<file path="config.mk">
export PLATFORM = ihp-sg13g2
export DESIGN_NAME = ctrl_fsm
export DESIGN_NICKNAME = d
export VERILOG_FILES = /design/src/rtl/ctrl_pkg.sv /design/src/rtl/ctrl_timer.sv /design/src/rtl/ctrl_fsm.sv
export SDC_FILE = /design/constraint.sdc
export NUM_CORES = 1
export LEC_CHECK = 0
export BUFFER_PORTS_ARGS = -buffer_cell sg13g2_buf_2
export CAP_MARGIN = 10
export CORE_ASPECT_RATIO = 0.7
export CORE_MARGIN = 25
export CORE_UTILIZATION = 35
export CTS_BUF_LIST = sg13g2_buf_4 sg13g2_buf_8
export DETAILED_ROUTE_END_ITERATION = 6
export PLACE_DENSITY_LB_ADDON = 0.15
export SYNTH_ARGS = -nofsm -noshare
export SYNTH_HDL_FRONTEND = slang
export SYNTH_HIERARCHICAL = 1
export SYNTH_SLANG_ARGS = --single-unit
</file>
<file path="constraint.sdc">
create_clock -name clock -period 2.5 [get_ports clock]
set_input_delay 0.375 -clock clock [delete_from_list [all_inputs] [get_ports clock]]
set_output_delay 0.375 -clock clock [all_outputs]
set_load 0.02 [all_outputs]
</file>
<file path="src/rtl/ctrl_pkg.sv">
// ----------------------------------------------------------------------------
// ctrl_pkg
// Shared encodings for the instruction-sequencing control FSM:
//   state_e   - 3-bit FSM state codes (also driven out on ctrl_fsm.state)
//   inst_e    - 4-bit decoded instruction classes presented on inst_type
//   cause_e   - 3-bit trap cause codes presented on trap_cause
//   is_load() - true for any of the three load widths
// ----------------------------------------------------------------------------
package ctrl_pkg;

    typedef enum logic [2:0] {
        ST_FETCH  = 3'd0,
        ST_LOAD   = 3'd1,
        ST_STORE  = 3'd2,
        ST_MULDIV = 3'd3,
        ST_EXEC   = 3'd4,
        ST_TRAP   = 3'd5,
        ST_HALT   = 3'd6
    } state_e;

    // Codes not listed here are ordinary ALU-class instructions.
    typedef enum logic [3:0] {
        INST_ALU       = 4'd0,
        INST_LOAD_BYTE = 4'd1,
        INST_LOAD_HALF = 4'd2,
        INST_LOAD_WORD = 4'd3,
        INST_STORE     = 4'd4,
        INST_MULDIV    = 4'd5,
        INST_ILLEGAL   = 4'd15
    } inst_e;

    typedef enum logic [2:0] {
        CAUSE_NONE      = 3'd0,
        CAUSE_FETCH_ERR = 3'd1,
        CAUSE_LOAD_ERR  = 3'd2,
        CAUSE_STORE_ERR = 3'd3,
        CAUSE_ILLEGAL   = 3'd4,
        CAUSE_TIMEOUT   = 3'd5
    } cause_e;

    function automatic logic is_load(input logic [3:0] inst);
        return (inst == INST_LOAD_BYTE) || (inst == INST_LOAD_HALF) ||
               (inst == INST_LOAD_WORD);
    endfunction

endpackage

</file>
<file path="src/rtl/ctrl_timer.sv">
// ----------------------------------------------------------------------------
// ctrl_timer
// Wait-cycle counter used by ctrl_fsm to bound how long it sits in a bus or
// MULDIV wait. The count advances on every enabled cycle and stops at the
// limit; a limit of zero never expires.
// Ports:
//   clock   in  1  sole clock
//   reset   in  1  async active-high reset, clears the count
//   clear   in  1  synchronous clear (takes priority over enable)
//   enable  in  1  count this cycle
//   limit   in  W  expiry threshold, 0 disables
//   expired out 1  count has reached limit while enabled
// ----------------------------------------------------------------------------
module ctrl_timer #(
    parameter int W = 8
) (
    input  logic         clock,
    input  logic         reset,
    input  logic         clear,
    input  logic         enable,
    input  logic [W-1:0] limit,
    output logic         expired
);

    logic [W-1:0] count;

    assign expired = enable && (limit != '0) && (count == limit);

    // NOTE: registered state is always assigned with <= so every flop samples
    // the pre-edge values of its inputs regardless of block ordering.
    always_ff @(posedge clock or posedge reset) begin
        if (reset) begin
            count <= '0;
        end else if (clear) begin
            count <= '0;
        end else if (enable && !expired) begin
            count <= count + W'(1);
        end
    end

endmodule

</file>
<file path="src/rtl/ctrl_fsm.sv">
// ----------------------------------------------------------------------------
// ctrl_fsm
// Instruction-sequencing control FSM: fetches over the IFU, dispatches to
// LOAD/STORE (LSU), MULDIV or single-cycle EXEC, raises one-cycle traps on
// bus errors, illegal instructions and wait timeouts, and counts retired
// instructions. Bus states run a request phase (reqValid held until reqReady)
// followed by a response phase (waiting for respValid).
// Ports:
//   clock, reset          sole clock, async active-high reset
//   inst_type   in  4     decoded instruction class, valid with ifu_respValid
//   halt_req    in  1     stop at the next instruction boundary
//   ifu_reqReady/ifu_respValid/ifu_respErr  in  1  instruction fetch bus
//   lsu_reqReady/lsu_respValid/lsu_respErr  in  1  load/store bus
//   muldiv_done in  1     multiply/divide unit finished
//   ifu_reqValid, lsu_reqValid, muldiv_start, pc_wen, reg_wen,
//   finished, trap        out 1  combinational control strobes
//   trap_cause  out 3     cause of the most recent trap
//   state       out 3     current FSM state
//   instret     out INSTRET_W  retired-instruction count (wraps)
// ----------------------------------------------------------------------------
module ctrl_fsm
    import ctrl_pkg::*;
#(
    parameter int TIMEOUT_CYCLES = 255,
    parameter int INSTRET_W      = 32,
    parameter int HAS_MULDIV     = 1
) (
    input  logic                 clock,
    input  logic                 reset,
    input  logic [3:0]           inst_type,
    input  logic                 halt_req,
    input  logic                 ifu_reqReady,
    input  logic                 ifu_respValid,
    input  logic                 ifu_respErr,
    input  logic                 lsu_reqReady,
    input  logic                 lsu_respValid,
    input  logic                 lsu_respErr,
    input  logic                 muldiv_done,
    output logic                 ifu_reqValid,
    output logic                 lsu_reqValid,
    output logic                 muldiv_start,
    output logic                 pc_wen,
    output logic                 reg_wen,
    output logic                 finished,
    output logic                 trap,
    output logic [2:0]           trap_cause,
    output logic [2:0]           state,
    output logic [INSTRET_W-1:0] instret
);

    localparam int              TMR_W     = (TIMEOUT_CYCLES < 2) ? 1 : $clog2(TIMEOUT_CYCLES + 1);
    localparam logic [TMR_W-1:0] TMR_LIMIT = TMR_W'(TIMEOUT_CYCLES);

    logic [2:0]           state_q, state_d;
    logic                 req_phase_q, req_phase_d;  // 1: request phase, 0: response phase
    logic [2:0]           cause_q, cause_d;
    logic [INSTRET_W-1:0] instret_q;
    logic                 retire;
    logic                 tmr_clear, tmr_enable, tmr_expired;

    assign tmr_enable = (state_q == ST_FETCH) || (state_q == ST_LOAD) ||
                        (state_q == ST_STORE) || (state_q == ST_MULDIV);
    assign tmr_clear  = (state_d != state_q);

    ctrl_timer #(.W(TMR_W)) u_timer (
        .clock   (clock),
        .reset   (reset),
        .clear   (tmr_clear),
        .enable  (tmr_enable),
        .limit   (TMR_LIMIT),
        .expired (tmr_expired)
    );

    // NOTE: every signal written here gets a default first, so no path through
    // the case statement can leave one unassigned and infer a latch.
    always_comb begin
        state_d      = state_q;
        req_phase_d  = req_phase_q;
        cause_d      = cause_q;
        retire       = 1'b0;
        ifu_reqValid = 1'b0;
        lsu_reqValid = 1'b0;
        muldiv_start = 1'b0;
        pc_wen       = 1'b0;
        reg_wen      = 1'b0;
        finished     = 1'b0;
        trap         = 1'b0;

        case (state_q)
            ST_FETCH: begin
                if (req_phase_q) begin
                    // On expiry the request is withdrawn so no handshake can
                    // complete on the way into TRAP.
                    if (tmr_expired) begin
                        state_d = ST_TRAP;
                        cause_d = CAUSE_TIMEOUT;
                    end else begin
                        ifu_reqValid = 1'b1;
                        if (ifu_reqReady) req_phase_d = 1'b0;
                    end
                end else if (ifu_respValid) begin
                    // A response always beats a simultaneous timeout.
                    if (ifu_respErr) begin
                        state_d = ST_TRAP;
                        cause_d = CAUSE_FETCH_ERR;
                    end else begin
                        pc_wen = 1'b1;
                        if (is_load(inst_type)) begin
                            state_d = ST_LOAD;
                        end else if (inst_type == INST_STORE) begin
                            state_d = ST_STORE;
                        end else if (inst_type == INST_MULDIV && HAS_MULDIV != 0) begin
                            state_d      = ST_MULDIV;
                            muldiv_start = 1'b1;
                        end else if (inst_type == INST_MULDIV || inst_type == INST_ILLEGAL) begin
                            state_d = ST_TRAP;
                            cause_d = CAUSE_ILLEGAL;
                        end else begin
                            state_d = ST_EXEC;
                            reg_wen = 1'b1;
                        end
                    end
                end else if (tmr_expired) begin
                    state_d = ST_TRAP;
                    cause_d = CAUSE_TIMEOUT;
                end
            end

            ST_LOAD, ST_STORE: begin
                if (req_phase_q) begin
                    if (tmr_expired) begin
                        state_d = ST_TRAP;
                        cause_d = CAUSE_TIMEOUT;
                    end else begin
                        lsu_reqValid = 1'b1;
                        if (lsu_reqReady) req_phase_d = 1'b0;
                    end
                end else if (lsu_respValid) begin
                    if (lsu_respErr) begin
                        state_d = ST_TRAP;
                        cause_d = (state_q == ST_LOAD) ? CAUSE_LOAD_ERR : CAUSE_STORE_ERR;
                    end else if (state_q == ST_LOAD) begin
                        state_d = ST_EXEC;
                        reg_wen = 1'b1;
                    end else begin
                        // A store retires directly; there is no write-back.
                        finished = 1'b1;
                        retire   = 1'b1;
                        state_d  = halt_req ? ST_HALT : ST_FETCH;
                    end
                end else if (tmr_expired) begin
                    state_d = ST_TRAP;
                    cause_d = CAUSE_TIMEOUT;
                end
            end

            ST_MULDIV: begin
                if (muldiv_done) begin
                    state_d = ST_EXEC;
                    reg_wen = 1'b1;
                end else if (tmr_expired) begin
                    state_d = ST_TRAP;
                    cause_d = CAUSE_TIMEOUT;
                end
            end

            ST_EXEC: begin
                finished = 1'b1;
                retire   = 1'b1;
                state_d  = halt_req ? ST_HALT : ST_FETCH;
            end

            ST_TRAP: begin
                trap    = 1'b1;
                state_d = halt_req ? ST_HALT : ST_FETCH;
            end

            ST_HALT: begin
                if (!halt_req) state_d = ST_FETCH;
            end

            default: state_d = ST_FETCH;
        endcase

        // Every bus state is entered in its request phase.
        if (state_d != state_q) req_phase_d = 1'b1;
    end

    always_ff @(posedge clock or posedge reset) begin
        if (reset) begin
            state_q     <= ST_FETCH;
            req_phase_q <= 1'b1;
            cause_q     <= CAUSE_NONE;
            instret_q   <= '0;
        end else begin
            state_q     <= state_d;
            req_phase_q <= req_phase_d;
            cause_q     <= cause_d;
            if (retire) instret_q <= instret_q + INSTRET_W'(1);
        end
    end

    assign state      = state_q;
    assign trap_cause = cause_q;
    assign instret    = instret_q;

endmodule

</file>
==> results.md, run 1 <==
* Max VDD drop at 0.00508 V
* Period utilisation layout at 83.1%
* Post-layout minimum cycle time at just over 2000 ps
* Share of cells above drive strength 1 at 19.9%
* Initial antenna violation count at 0
* Fmax at 482 MHz
* Vias in the first global route at 2428
* Total Wirelength at 9460 um
* Critical path class: reg -> reg
* Slew Limit Fails at 0
* Delay-heaviest family, CP: simple AND/OR/NAND/NOR gates
* CTS tree: done
* Post-route worst setup slack at 424 ps
* Drt pass-1 iters at 4
* Die Area at 28300 um2
* CP Cell Sequence: xor2_1 > nor4_2 > nand4_1 > nor2_2 > buf_1 > nor2_1 > a221oi_1 > or2_1 > nand4_1 > or2_1 > buf_1 > a21oi_1
* IO Port Bufs at 58
* CTS Hold Bufs at 0
* Mapped Area at about 4800 um2
* Post-CTS sizing at 0
* Avg Cell Area, Syn at 16.6 um2
* Gpl congestion at 0.515
* Die Width at approximately 190 um
* LEAKAGE at just under 500 nW
* Setup Buffers After CTS at 0
* Core area at 13200 um2
* Cell Pwr Density at 382 nW/um2
* First-pass GRT wire length at 15200 um
* Via count at between 2000 and 2500
* Hold Fails Final Rpt at 0
* Wire per inst at 24.8 um
* TNS Setup at 0 ps
* Clock skew at 2.03 ps
* Worst slack, placed at around 440 ps
* DP Wirelength at approximately 7500 um
* Slowest stage cell, crit path: nand4_1
* Sink Count at 47
* Final setup vio count at 0
* Crit path capture type: flop
* Via density at roughly 6
* Clock Pin Slew Worst Setup and Hold Paths at 30 ps
* Initial core utilization at between 30% and 40%
* Congestion Overflow GR at 0
* Distinct cell type count after synthesis at 32
* Drt drc at 0
* P_int at ~0.0016 W
* Row Count at 25
* Sw Share at 25.7%
* TritonCTS buffer count at 9
* Worst setup SP type: flop
* Part of the power in combinational logic at between 20 and 25%
* WP buf/inv at 2
* Worst Path Required at 2550 ps
* Sequential power share at ~56%
* I/O pin total at around 60
* Status: finished, final reports clean
* Post-layout util at 43.2%
* Largest net degree at the start of global routing at 9
* CP max FO at 8
* CP Data Arrival Time at approximately 2100 ps
* CTS root buf: buf_8
* Die Ht at ~150 um
* Mapped Cells at between 200 and 300
* Max-slew headroom at 86.4%
* Area Growth Syn to Fin at 18.2%
* Drt first-iter violations at 77
* Global-route usage over all layers at around 4.7%
* Antenna cells at 0
* Psw at 0.000563 W
* H-tree depth at 3
* RSZ-0062 raised after global routing: false
* Seq/Total Area, Yosys at a little under half
* Reg2Reg Setup Slack at between 400 and 500 ps
* Max clock buf depth at 2
* Worst hold-check path type: reg -> reg
* # fillers at ~800
* Post-route ant nets at 0
* Clock share of power at between 20% and 30%
* Max-fanout violation count at 0
* Max-cap violations at 0
* Synth warnings at 4
* Clock latency on the worst-skew pair at 170 ps
* Worst-Margin Slew at 341 ps
* Yosys reg bits at 47
* Nets at 396
* Min Hold Slack at around 280 ps
* Tapcell count at 0
* Max incr delay on CP at around 250 ps
==> sequential cells by signal, indices dropped and copies added, names as in the netlist <==
signal         flops
instret           32
trap_cause         3
u_timer/count      8
state              3
req_phase_q        1
==> metal layers <==
metal | track usage [%] | vias up | wire length [um]
Metal1 | - | 1212 | -
Metal2 | 10.7 | 1015 | 4800
Metal3 | 8.17 | 24 | 4580
Metal4 | 0 | 0 | 73
Metal5 | 0 | - | 0
==> synth_stat cells (all sizes together) <==
cell type | n | area [um2]
and4 | 5 | 72.6
a21oi | 17 | 154
nor3 | 11 | 114
tiehi | 1 | 7.26
or2 | 6 | 56.2
a21o | 1 | 12.7
nand2 | 22 | 160
or3 | 4 | 56.2
dfrbpq | 47 | 2300
nor4 | 3 | 43.5
nand3b | 3 | 38.1
nand3 | 12 | 109
inv | 13 | 70.8
buf | 10 | 88.9
nor2 | 24 | 181
xor2 | 11 | 160
mux2 | 3 | 54.4
a221oi | 3 | 43.5
xnor2 | 33 | 479
nand4 | 14 | 152
a22oi | 4 | 43.4
and3 | 10 | 127
nor2b | 5 | 45.4
o21ai | 18 | 163
and2 | 6 | 54.4
nand2b | 6 | 54.4
==> power groups by stage <==
| stage | Combinational, W | Clock (W) | Sequential [W] |
|---|---|---|---|
| after floorplan | 0.000321 | 0 | 0.00126 |
| after global placement | 0.000515 | 0 | 0.00124 |
| after detailed placement | 0.000514 | 0 | 0.00124 |
| after CTS | 0.000513 | 0.000465 | 0.00123 |
| after global routing | 0.000572 | 0.000493 | 0.00125 |
| final | 0.000507 | 0.000452 | 0.00123 |
==> final cells by class <==
| cell class | count | area [um2] | area share, % |
|---|---|---|---|
| inverters | 13 | 70.8 | 1.24 |
| flip-flops and latches | 47 | 2300 | 40.2 |
| clock inverters | 1 | 5.44 | 0.0951 |
| repair buffers | 76 | 657 | 11.5 |
| tie cells | 14 | 102 | 1.77 |
| multi-input cells | 221 | 2380 | 41.5 |
| clock buffers | 9 | 212 | 3.71 |
==> path summary, 6_finish.rpt <==
path | start | to | depth (start not counted)
max | u_timer/count[3]$_DFFE_PP0P_ | u_timer/count[5]$_DFFE_PP0P_ | 12
min | instret[31]$_DFFE_PP0P_ | instret[31]$_DFFE_PP0P_ | 1
max reg2reg | u_timer/count[3]$_DFFE_PP0P_ | u_timer/count[5]$_DFFE_PP0P_ | 12
min reg2reg | instret[31]$_DFFE_PP0P_ | instret[31]$_DFFE_PP0P_ | 1
max in group asynchronous | reset | instret[22]$_DFFE_PP0P_ | 4
min in group asynchronous | reset | u_timer/count[7]$_DFFE_PP0P_ | 2
==> metrics by stage <==
stage,total power (W),area (um2),cells
after floorplan,0.00158,4940,305
after global placement,0.00176,5510,371
after detailed placement,0.00176,5510,371
after CTS,0.00221,5720,381
after global routing,0.00231,5720,381
final,0.00219,5720,381
==> logic make-up (layout without fill, tap and decap cells) <==
family,count (synthesis),count (layout),share of synthesized area [%]
compound gates,43,43,8.61
simple gates,131,131,26.1
buf+inv,23,99,3.30
mux,3,3,1.12
flops,47,47,47.5
xor+xnor,44,44,13.2
other cells,1,14,0.150
==> cell usage in the layout (no fill, tap or decap), types with 6 or more instances in the layout <==
master / instances
buf_2: 58
and2_1: 6
xor2_1: 11
tiehi: 14
a21oi_1: 17
dfrbpq_1: 47
and3_1: 10
nor3_1: 9
nor2_1: 22
inv_1: 14
nand3_1: 12
xnor2_1: 33
nand2b_1: 6
buf_1: 18
nand2_1: 22
nand4_1: 14
o21ai_1: 18
buf_8: 9
Power figures use the tool's default switching activity.
==> run 2, diff against run 1 <==
- clock period: 2.5 -> 2.1 ns (I/O delays scaled with it)
==> run 2 against run 1 <==
Net effect: worst hold slack better by 1.8 ps; die area unchanged; combinational power up 21%; setup slack lost 250 ps; sequential cell count unchanged; wire length increased by 2.0%; non-clock buffer count rose by 6; critical endpoint is now u_timer/count[6]$_DFFE_PP0P_.
==> results.md, run 2 (synthesis gave the netlist of run 1 again) <==
* Hold Fails Final Rpt at 0
* Reg2Reg Depth at 13
* Global-route usage over all layers at under 10%
* Drt drc at 0
* CTS tree: done
* Via count at 2251
* Post-layout minimum cycle time at 1920 ps
* Reg2reg start: u_timer/count[1]$_DFFE_PP0P_
* Fmax at a little over 500 MHz
* Crit path capture type: flop
* Non-filler cells, final at 387
* Top Metal Used: Metal4
* First-pass GRT wire length at 15400 um
* Multi-input combinational cell area at 2380 um2
* Tapcell count at 0
* Final setup vio count at 0
* Wire length on Metal4 at 114 um
* Max FFs per register at 32
* Clock skew at 2.71 ps
* I/O pin total at 59
* Slew Limit Fails at 0
* Most common cell after layout, fill and taps aside: buf_2
* Largest net degree at the start of global routing at 9
* DP Wirelength at just under 8000 um
* Worst-Margin Slew at 279 ps
* CTS root buf: buf_8
* Drt first-iter violations at 131
* Max-slew headroom at 88.9%
* Worst hold-check path type: reg -> reg
* Reg2Reg Setup Slack at 180 ps
* Die Ht at around 150 um
* CP max FO at 8
* Period utilisation layout at about nine tenths
* Max VDD drop at 0.00486 V
* Worst setup SP type: flop
* Congestion Overflow GR at 0
* Initial core utilization at between 30 and 40%
* Hold Startpoint: instret[19]$_DFFE_PP0P_
* Max-fanout violation count at 0
* Metal2 wire length at between 4000 and 5000 um
* Antenna cells at 0
* # fillers at 841
* Post-route ant nets at 0
* Gpl congestion at 0.487
* Worst Path Required at 2150 ps
* Total Wirelength at 9650 um
* Row Count at 25
* CP Data Arrival Time at 1980 ps
* FF/Latch Area at 2300 um2
* Max clock buf depth at 2
* Vias in the first global route at 2415
* Wire per inst at ~25 um
* Clock Pin Slew Worst Setup and Hold Paths at 30 ps
* CTS Hold Bufs at 0
* Clock latency on the worst-skew pair at 170 ps
* Share of cells above drive strength 1 at about a fifth
* RSZ-0062 raised after global routing: false
* Core area at roughly 13000 um2
* Metal3 WL at 4580 um
* Critical path class: reg -> reg
* Tot Pwr at between 0.002 and 0.003 W
* Sink Count at 47
* Dpl cells at 374
* Drt pass-1 iters at 4
* Area Growth Syn to Fin at 19.2%
* H-tree depth at 3
* Status: finished, final reports clean
* Worst Hold End: instret[19]$_DFFE_PP0P_
* Initial antenna violation count at 0
* Via density at 5.82
* Commonest non-fill, non-tap cells in the layout: buf_2 (60), dfrbpq_1 (47), xnor2_1 (33)
* TritonCTS buffer count at 9
* TNS Setup at 0 ps
* Hold Crit Depth at 1
* Die Width at between 150 and 200 um
* Die Area at 28300 um2
* Max-cap violations at 0
* Nets at 402
* Worst R2R End: u_timer/count[6]$_DFFE_PP0P_
* LEAKAGE at 487 nW
* IO Port Bufs at 58
* Cell Pwr Density at 451 nW/um2
==> run 2: cell count changes in the layout (fill, tap and decap cells not counted), sizes merged <==
| cell | previous run | this run |
|---|---|---|
| buf | 85 | 91 |
==> run 2: final cells by class <==
class / instances / area share [%]
Clock buffer: 9 / 3.68
Clock inverter: 1 / 0.0943
Inverter: 13 / 1.26
Multi-Input combinational cell: 221 / 41.2
Sequential cell: 47 / 39.9
Tie cell: 14 / 1.76
Timing Repair Buffer: 82 / 12.2
==> run 2: critical path, stage by stage, from the launching register on <==
cell,delay (ps)
dfrbpq_1,220
xor2_1,100
nor4_2,170
nand4_1,160
nor2_2,140
buf_2,120
a21oi_1,40
or2_1,130
a21oi_1,90
a221oi_1,80
xnor2_1,150
or2_2,200
nor2b_1,90
mux2_1,110
==> run 2: timing repair <==
action / in CTS / in global routing
setup buffers: 0 / 3
gates resized for setup: 0 / 1
setup endpoints to repair: 0 / 5
==> run 2: per-layer routing <==
metal   GRT usage, %  vias up
Metal5             0        -
Metal1             -     1225
Metal3          8.26       27
Metal4             0        0
Metal2          11.0      999
==> run 2: metrics by stage <==
step                      instance area (um2)  hold slack [ps]  util, %  setup slack, ps
final                                    5780              286     43.6              175
after global routing                     5780              306     43.6             10.1
after CTS                                5750              291     43.4              146
after detailed placement                 5530              278     41.8              153
after global placement                   5530              271     41.8              240
after floorplan                          4940              308        -             14.1
==> run 2: worst max path at each step <==
stage | endpoint | slack, ps | start
floorplan | u_timer/count[6]$_DFFE_PP0P_ | 10 | state[2]$_DFF_PP0_
finish | u_timer/count[6]$_DFFE_PP0P_ | 180 | u_timer/count[1]$_DFFE_PP0P_
global route | u_timer/count[6]$_DFFE_PP0P_ | 10 | u_timer/count[1]$_DFFE_PP0P_
global placement | instret[31]$_DFFE_PP0P_ | 240 | lsu_respErr
CTS | u_timer/count[6]$_DFFE_PP0P_ | 150 | u_timer/count[1]$_DFFE_PP0P_
detailed placement | u_timer/count[6]$_DFFE_PP0P_ | 150 | u_timer/count[1]$_DFFE_PP0P_
==> run 2: where the power goes <==
| group | internal, W | switching, W | total (W) |
|---|---|---|---|
| Sequential | 0.00138 | 0.0000852 | 0.00146 |
| Combinational | 0.000248 | 0.000365 | 0.000614 |
| Clock | 0.000316 | 0.000215 | 0.000532 |
